$ cat config.mk
export PLATFORM = ihp-sg13g2
export DESIGN_NAME = timer_entry_control
export DESIGN_NICKNAME = d
export VERILOG_FILES = /design/src/rtl/timer_entry_control.sv
export SDC_FILE = /design/constraint.sdc
export NUM_CORES = 1
export LEC_CHECK = 0
export BUFFER_PORTS_ARGS = -buffer_cell sg13g2_buf_2
export CORE_AREA = 30 30 101 104
export DETAILED_ROUTE_END_ITERATION = 8
export DIE_AREA = 0 0 131 134
export PLACE_DENSITY = 0.77
export SYNTH_ARGS = -nofsm -noshare
export SYNTH_HDL_FRONTEND = slang
export SYNTH_SLANG_ARGS = --single-unit
$ cat constraint.sdc
create_clock -name clock -period 3.61 [get_ports clock]
set_input_delay 0.5415 -clock clock [delete_from_list [all_inputs] [get_ports clock]]
set_output_delay 0.5415 -clock clock [all_outputs]
set_load 0.1 [all_outputs]
$ cat src/rtl/timer_entry_control.sv
// Keypad-to-timer front end: captures an mm:ss BCD preset, validates it, pulses a load
// into the downstream stop-at-zero down-counters and gates their count enable through a
// start/pause/clear state machine.
module timer_entry_control #(
  parameter int unsigned MAX_DIGITS  = 4,  // fixed mm:ss layout, only 4 supported
  parameter int unsigned MAX_SS_TENS = 5
) (
  input  logic        clock,
  input  logic        clear,          // asynchronous, active low
  input  logic        key_valid,
  input  logic [3:0]  key_code,
  input  logic        start_key,
  input  logic        stop_key,
  input  logic        door_closed,
  input  logic        counting_done,
  output logic [15:0] preset,
  output logic        load,
  output logic        count_enable,
  output logic        done_pulse,
  output logic        entry_error,
  output logic [1:0]  state
);

  typedef enum logic [1:0] {
    StIdle  = 2'd0,
    StEntry = 2'd1,
    StRun   = 2'd2,
    StPause = 2'd3
  } state_e;

  localparam logic [2:0] DigitsMax = 3'(MAX_DIGITS);
  localparam logic [3:0] SsTensMax = 4'(MAX_SS_TENS);

  state_e      state_q, state_d;
  logic [15:0] preset_q, preset_d;
  logic [2:0]  cnt_q, cnt_d;
  logic        load_q, load_d;
  logic        cen_q, cen_d;
  logic        done_q, done_d;
  logic        err_q, err_d;
  logic        key_q, start_q, stop_q;

  logic key_ev, start_ev, stop_ev;
  logic preset_ok;

  assign key_ev   = key_valid & ~key_q;
  assign start_ev = start_key & ~start_q;
  assign stop_ev  = stop_key & ~stop_q;

  // Nonzero preset with a legal tens-of-seconds digit, and the door interlock closed.
  assign preset_ok = (preset_q != 16'h0000) && (preset_q[7:4] <= SsTensMax) && door_closed;

  // Next-state, preset capture and output pulses; priority done > stop > door > start > digit.
  always_comb begin
    state_d  = state_q;
    preset_d = preset_q;
    cnt_d    = cnt_q;
    load_d   = 1'b0;
    done_d   = 1'b0;
    err_d    = 1'b0;
    unique case (state_q)
      StIdle, StEntry: begin
        if (load_q) begin
          // Load was pulsed last cycle; counters hold the preset, start counting now.
          state_d = StRun;
        end else if (stop_ev && (state_q == StEntry)) begin
          state_d  = StIdle;
          preset_d = 16'h0000;
          cnt_d    = 3'd0;
        end else if (start_ev && (state_q == StEntry)) begin
          if (preset_ok) load_d = 1'b1;
          else           err_d  = 1'b1;
        end else if (key_ev) begin
          if (key_code > 4'd9 || cnt_q >= DigitsMax) begin
            err_d = 1'b1;
          end else begin
            preset_d = {preset_q[11:0], key_code};
            cnt_d    = cnt_q + 3'd1;
            state_d  = StEntry;
          end
        end
      end
      StRun: begin
        if (counting_done) begin
          state_d  = StIdle;
          done_d   = 1'b1;
          preset_d = 16'h0000;
          cnt_d    = 3'd0;
        end else if (stop_ev || !door_closed) begin
          state_d = StPause;
        end
      end
      StPause: begin
        if (stop_ev) begin
          state_d  = StIdle;
          preset_d = 16'h0000;
          cnt_d    = 3'd0;
        end else if (start_ev && door_closed) begin
          state_d = StRun;
        end
      end
      default: state_d = StIdle;
    endcase
    cen_d = (state_d == StRun);
  end

  // State, preset and registered outputs; edge-detect copies of the button/key levels.
  always_ff @(posedge clock or negedge clear) begin
    if (!clear) begin
      state_q  <= StIdle;
      preset_q <= 16'h0000;
      cnt_q    <= 3'd0;
      load_q   <= 1'b0;
      cen_q    <= 1'b0;
      done_q   <= 1'b0;
      err_q    <= 1'b0;
      key_q    <= 1'b0;
      start_q  <= 1'b0;
      stop_q   <= 1'b0;
    end else begin
      state_q  <= state_d;
      preset_q <= preset_d;
      cnt_q    <= cnt_d;
      load_q   <= load_d;
      cen_q    <= cen_d;
      done_q   <= done_d;
      err_q    <= err_d;
      key_q    <= key_valid;
      start_q  <= start_key;
      stop_q   <= stop_key;
    end
  end

  assign preset       = preset_q;
  assign load         = load_q;
  assign count_enable = cen_q;
  assign done_pulse   = done_q;
  assign entry_error  = err_q;
  assign state        = state_q;

endmodule

==> reports/qor.csv, run 1 <==
stage,metric,value,unit
run_status,status,finished clean,
detailed_routing,"antenna viol nets, final",0,
yosys,YS warnings,1,
setup_path,Crit. End Element,register,
pwr,Clk pwr share,0.082,
pwr,VDD IR max,2.115,mV
clock_tree,Worst-path clk slew,0.05,ns
yosys,Post-Syn Area,2395,µm²
global_route,antenna violations before repair,0,
detailed_routing,initial DRC count,39,
clock_tree,TritonCTS clock tree,done,
setup_path,CP Class,in -> reg,
cells_and_area,ant diodes,0,
pwr,P_leak,159.9,nW
floorplanning,Die Ht,134,µm
clock_tree,CTS Buf Count,5,
yosys,largest cells by area after synthesis,"dfrbpq_1 (57%), mux2_1 (7.6%), and2_1 (7.2%)",
yosys,cells after synthesis,116,
clock_tree,clock buffer depth,2,
sta,RSZ-0062 raised after global routing,false,
clock_tree,Post-CTS Setup Inserts,0,
setup_path,flop2flop setup slack,1.85,ns
pwr,Switching Fraction,0.4032,
clock_tree,post-CTS resize count,0,
detailed_routing,WL per Instance,29.04,µm
floorplanning,Initial Util,0.4726,
floorplanning,tap cells,0,
setup_path,critical path launch point type,primary input,
pwr,Cell Int Power,0.8171,mW
sta,TNS Setup,0,ns
pwr,Combinational Power Share,0.455,
place,Routability Congestion,0.4993,
cells_and_area,"commonest non-fill, non-tap cell in the layout",buf_2,
place,port bufs,32,
global_route,first-pass GRT wire length,7005,µm
sta,max-fanout violation count,0,
sta,crit path time final,1.862,ns
cells_and_area,fillcell total,286,
detailed_routing,Vias,977,
yosys,"FF+latch count, synth",28,
yosys,Syn Nets,127,
detailed_routing,wl on Metal2,2703,µm
sta,Final Setup Violations,0,
cells_and_area,share of cells above drive strength 1,0.2866,
place,Post-DP HPWL,3724,µm
clock_tree,CTS root buf,buf_4,
worst_hold_path,Min-Delay Path Class,reg -> reg,
detailed_routing,routed wire length on Metal4,126,µm
floorplanning,Core ar.,5068,µm²
flow_run,MaxCap Viol Count,0,
floorplanning,die footprint,17550,µm²
yosys,area share of the largest cell type after synthesis,0.5727,
detailed_routing,Vias/cell,6.223,
detailed_routing,DR pass1 iterations,4,
global_route,Total GRT Usage,0.03696,
clock_tree,Clock Sinks,28,
pwr,Psw,0.5522,mW
yosys,syn_area_per_cell,20.65,µm²
pwr,Seq pwr share,0.463,
global_route,vias in the first global route,996,
sta,Hold Slack,0.3232,ns
sta,relative slew slack,0.8445,
setup_path,WP data required,3.69,ns
floorplanning,io pins,33,
sta,Tcrit/Tclk final,0.5157,
detailed_routing,Metal3 WL,1731,µm
sta,FMAX,0.5372,GHz
place,dpl cell area,2669,µm²
cells_and_area,Layout area overhead,14.47,%
setup_path,CP Max Fanout,7,
pwr,Power Dens Cells,499.5,nW/µm²
cells_and_area,nets,170,
clock_tree,cts hold-fix bufs,0,
setup_path,WP data arrival,1.94,ns
sta,Worst Skew,0.005560,ns
yosys,sequential fraction of the synthesis area,0.5727,
sta,Final Hold Viols,0,
cells_and_area,most frequent cells in the layout,"buf_2 (32), dfrbpq_1 (28), and2_1 (19)",
clock_tree,clock latency at the later pin of the worst-skew pair,0.20,ns
yosys,Cell variety after synth,23,
floorplanning,row count,19,
cells_and_area,design area,2742,µm²
sta,count of final max-slew check failures,0,
detailed_routing,# DRC,0,
global_route,grt total ovfl,0,
sta,slew at the pin closest to its max-slew limit,0.3898,ns
floorplanning,die span in x,131,µm
clock_tree,# H-tree levels,2,
detailed_routing,final wirelength,4560,µm
global_route,pin count of the biggest net entering global routing,9,
yosys,post-synth top area cell,dfrbpq_1,
-- kinds of logic (layout without fill, tap and decap cells) --
logic type / after synthesis / count (layout) / share of synthesized area
simple gates: 53 / 53 / 0.2099
mux: 17 / 17 / 0.1341
flops: 28 / 28 / 0.5727
buf+inv: 8 / 49 / 0.04015
compound gates: 10 / 10 / 0.04315
-- critical path: stages --
cell      delay, ns
buf_2          0.06
nand3b_1       0.11
and3_1         0.12
a221oi_1       0.21
o21ai_1        0.31
buf_1          0.22
buf_1          0.19
mux2_1         0.17
-- cell type report --
type,count,area (µm²),area share
multi-input combinational,80,927.2,0.3382
sequential,28,1372,0.5003
inverter,4,21.77,0.007942
clock buffer,5,72.58,0.02647
timing repair buffer,40,348.4,0.1271
-- synth_stat cells --
library cell / number
buf_1: 2
mux2_2: 7
a21o_1: 1
buf_16: 1
o21ai_1: 4
mux2_1: 10
nor2_1: 5
nor3_1: 2
nand4_1: 4
nor2b_1: 6
and2_1: 19
inv_1: 4
nor3_2: 1
nor4_1: 3
a22oi_1: 2
nand3b_1: 2
and3_1: 3
buf_4: 1
nand2b_1: 4
nand2_1: 4
dfrbpq_1: 28
a21oi_1: 2
a221oi_1: 1
-- path summary, 6_finish.rpt --
kind                               start   endpoint  depth (start not counted)
worst max-delay path            stop_key  preset[6]                          8
min in group asynchronous          clear     stop_q                          1
worst min-delay path            cnt_q[2]   cnt_q[2]                          2
worst min register to register  cnt_q[2]   cnt_q[2]                          2
max in group asynchronous          clear  preset[9]                          4
worst max register to register  state[0]  preset[6]                          7
-- state kept, by name, indices dropped and copies added, names as in the netlist --
name / count
preset: 16
cnt_q: 3
state: 2
count_enable: 1
done_pulse: 1
entry_error: 1
key_q: 1
load: 1
start_q: 1
stop_q: 1
-- metrics by stage --
stage	std cells	util	power (mW)	setup slack, ns
5_1_grt	157	0.5410	1.426	1.646
3_5_place_dp	152	0.5267	1.272	1.578
6_report	157	0.5410	1.369	1.748
2_1_floorplan	116	-	1.159	2.092
4_1_cts	157	0.5410	1.382	1.764
3_3_place_gp	152	0.5267	1.256	1.651
-- power groups by stage --
| stage | Sequential (mW) | Combinational (mW) | Clock (mW) |
|---|---|---|---|
| 2_1_floorplan | 0.924 | 0.235 | 0 |
| 3_3_place_gp | 0.636 | 0.620 | 0 |
| 3_5_place_dp | 0.641 | 0.631 | 0 |
| 4_1_cts | 0.635 | 0.633 | 0.115 |
| 5_1_grt | 0.644 | 0.657 | 0.126 |
| 6_report | 0.634 | 0.623 | 0.113 |
-- routing by layer --
metal / vias up / track usage / share of wire
Metal2: 442 / 0.1051 / 0.59
Metal4: 0 / 0.001056 / 0.028
Metal3: 27 / 0.04917 / 0.38
Metal1: 508 / - / -
Metal5: - / 0 / 0
No activity file was read; power rests on OpenSTA's default activity.
==> run 2, diff against run 1 <==
clock period = 1.8 ns   (was 3.61 ns; I/O delays follow)
==> run 2 against run 1 <==
First-iteration DRC count is 41% higher. Final cell count increased by 0.64%. Non-clock buffer count grew 1. Hold slack worse by 0.16 ns. Die area is the same. Power rose by 100%. Global-route usage shrank 0.18 points. Sequential share of layout area fell by 0.13 points. Clock skew fell by 0.0013 ns. Critical path type is now reg -> reg. Critical endpoint is now preset[12]. Largest cell class unchanged. Largest power group unchanged.
==> reports/qor.csv, run 2 (synthesis results as in run 1) <==
stage,metric,value,unit,change
clock_tree,post-CTS resize count,0,,unchanged
sta,crit path time final,1.527,ns,
floorplanning,io pins,33,,unchanged
setup_path,flop2flop setup slack,0.27,ns,was 1.85 ns
detailed_routing,"antenna viol nets, final",0,,unchanged
worst_hold_path,Min-Delay Path Class,in -> reg,,was reg -> reg
clock_tree,Worst-path clk slew,0.05,ns,about the same
place,Routability Congestion,0.5002,,was 0.4993
global_route,pin count of the biggest net entering global routing,9,,unchanged
setup_path,WP data arrival,1.60,ns,was 1.94 ns
clock_tree,CTS Buf Count,5,,unchanged
setup_path,Top delay family on crit path,compound AO/OA/AOI/OAI gates,,unchanged
pwr,P_leak,161.2,nW,was 159.9 nW
sta,relative slew slack,0.8716,,was 0.8445
setup_path,Worst R2R Path Depth,6,,was 7
floorplanning,Die Ht,134,µm,unchanged
sta,slew at the pin closest to its max-slew limit,0.3219,ns,was 0.3898 ns
global_route,Total GRT Usage,0.03514,,was 0.03696
sta,Tcrit/Tclk final,0.8486,,
detailed_routing,initial DRC count,55,,was 39
sta,Final Hold Viols,0,,unchanged
floorplanning,row count,19,,unchanged
pwr,Cell Int Power,1.641,mW,was 0.8171 mW
pwr,VDD IR max,3.800,mV,was 2.115 mV
sta,TNS Setup,0,ns,unchanged
worst_hold_path,Hold Path End,key_q,,was cnt_q[2]
detailed_routing,WL per Instance,27.98,µm,was 29.04 µm
run_status,status,finished clean,,unchanged
sta,Final Setup Violations,0,,unchanged
sta,FMAX,0.6547,GHz,
sta,count of final max-slew check failures,0,,unchanged
detailed_routing,DR pass1 iterations,4,,unchanged
clock_tree,# H-tree levels,2,,unchanged
clock_tree,Post-CTS Setup Inserts,0,,unchanged
worst_hold_path,Hold Startpoint,key_valid,,was cnt_q[2]
sta,max-fanout violation count,0,,unchanged
setup_path,WP data required,1.87,ns,was 3.69 ns
place,Post-DP HPWL,3656,µm,was 3724 µm
detailed_routing,Vias,963,,was 977
floorplanning,Initial Util,0.4726,,unchanged
clock_tree,clock latency at the later pin of the worst-skew pair,0.19,ns,was 0.20 ns
setup_path,r2r endpoint,preset[12],,was preset[6]
setup_path,buffer and inverter count on the worst path,1,,was 3
clock_tree,Clock Sinks,28,,unchanged
pwr,Switching Fraction,0.4005,,was 0.4032
sta,fin worst setup slack,0.2726,ns,was 1.748 ns
cells_and_area,"commonest non-fill, non-tap cell in the layout",buf_2,,unchanged
detailed_routing,Vias/cell,6.095,,was 6.223
floorplanning,die span in x,131,µm,unchanged
setup_path,critical path launch point type,register,,was primary input
cells_and_area,nets,171,,was 170
setup_path,reg-to-reg startpoint,state[0],,unchanged
cells_and_area,ant diodes,0,,unchanged
place,port bufs,32,,unchanged
setup_path,CP Class,reg -> reg,,was in -> reg
setup_path,CP Max Fanout,7,,unchanged
worst_hold_path,worst hold path depth,1,,was 2
clock_tree,CTS root buf,buf_4,,unchanged
sta,RSZ-0062 raised after global routing,false,,unchanged
detailed_routing,# DRC,0,,unchanged
floorplanning,die footprint,17550,µm²,unchanged
global_route,first-pass GRT wire length,6739,µm,was 7005 µm
pwr,Seq pwr share,0.463,,about the same
cells_and_area,design area,2749,µm²,was 2742 µm²
sta,Worst Skew,0.004238,ns,was 0.005560 ns
setup_path,slowest CP cell,o21ai_1,,unchanged
clock_tree,clock buffer depth,2,,unchanged
place,"worst slack, placed",0.2527,ns,was 1.578 ns
pwr,Clk pwr share,0.080,,was 0.082
global_route,grt total ovfl,0,,unchanged
setup_path,Crit. End Element,register,,unchanged
pwr,Combinational Power Share,0.457,,was 0.455
clock_tree,TritonCTS clock tree,done,,unchanged
floorplanning,tap cells,0,,unchanged
cells_and_area,share of cells above drive strength 1,0.2848,,was 0.2866
floorplanning,Core ar.,5068,µm²,unchanged
pwr,Power Dens Cells,995.9,nW/µm²,was 499.5 nW/µm²
place,dpl cell area,2676,µm²,was 2669 µm²
pwr,Psw,1.096,mW,was 0.5522 mW
clock_tree,cts hold-fix bufs,0,,unchanged
cells_and_area,Layout area overhead,14.77,%,was 14.47%
cells_and_area,max reg flops,16,,unchanged
setup_path,CP peak stage delay,0.28,ns,was 0.31 ns
global_route,antenna violations before repair,0,,unchanged
setup_path,worst-path cell chain,nand3b_1 > and3_1 > a221oi_1 > o21ai_1 > buf_1 > mux2_2,,was buf_2 > nand3b_1 > and3_1 > a221oi_1 > o21ai_1 > buf_1 > buf_1 > mux2_1
flow_run,MaxCap Viol Count,0,,unchanged
detailed_routing,final wirelength,4421,µm,was 4560 µm
global_route,vias in the first global route,982,,was 996
cells_and_area,most frequent cells in the layout,"buf_2 (32), dfrbpq_1 (28), and2_1 (19)",,unchanged
-- run 2: cell types whose count changed in the layout (fill, tap and decap cells not counted), sizes merged --
cell / delta
buf: +1
-- run 2: power by group through the flow --
stage                     combinational [mW]  sequential, mW  clock [mW]
after floorplan                        0.471            1.85           0
after global placement                  1.25            1.27           0
after detailed placement                1.26            1.28           0
after CTS                               1.27            1.27       0.227
after global routing                    1.32            1.29       0.244
final                                   1.25            1.27       0.218
-- run 2: area by class of cell --
class | instances | area [µm²]
clock buffer | 5 | 72.58
fill | 285 | 2319
inverter | 4 | 21.77
multi-input combinational | 80 | 927.2
sequential | 28 | 1372
timing repair buffer | 41 | 355.6
-- run 2: worst max-delay path by stage --
stage,startpoint,to,slack [ns],cells past startpoint
detailed placement,stop_key,preset[0],0.25,7
floorplan,state[0],preset[5],0.28,7
global placement,stop_key,preset[13],0.31,7
finish,state[0],preset[12],0.27,6
CTS,state[0],preset[2],0.30,6
global route,state[0],preset[3],0.15,6
-- run 2: per-stage QoR --
stage	instances	utilization	hold WS, ns	power, mW
detailed placement	153	0.5281	0.2988	2.548
global route	158	0.5424	0.1518	2.850
CTS	158	0.5424	0.1580	2.766
global placement	153	0.5281	0.2962	2.520
finish	158	0.5424	0.1668	2.738
floorplan	116	-	0.2766	2.324
-- run 2: per-layer routing --
metal   track usage  wire (µm)  vias to the layer above
Metal5            0          0                        -
Metal4            0         77                        0
Metal3      0.04579       1618                       24
Metal2       0.1022       2725                      431
Metal1            -          -                      508
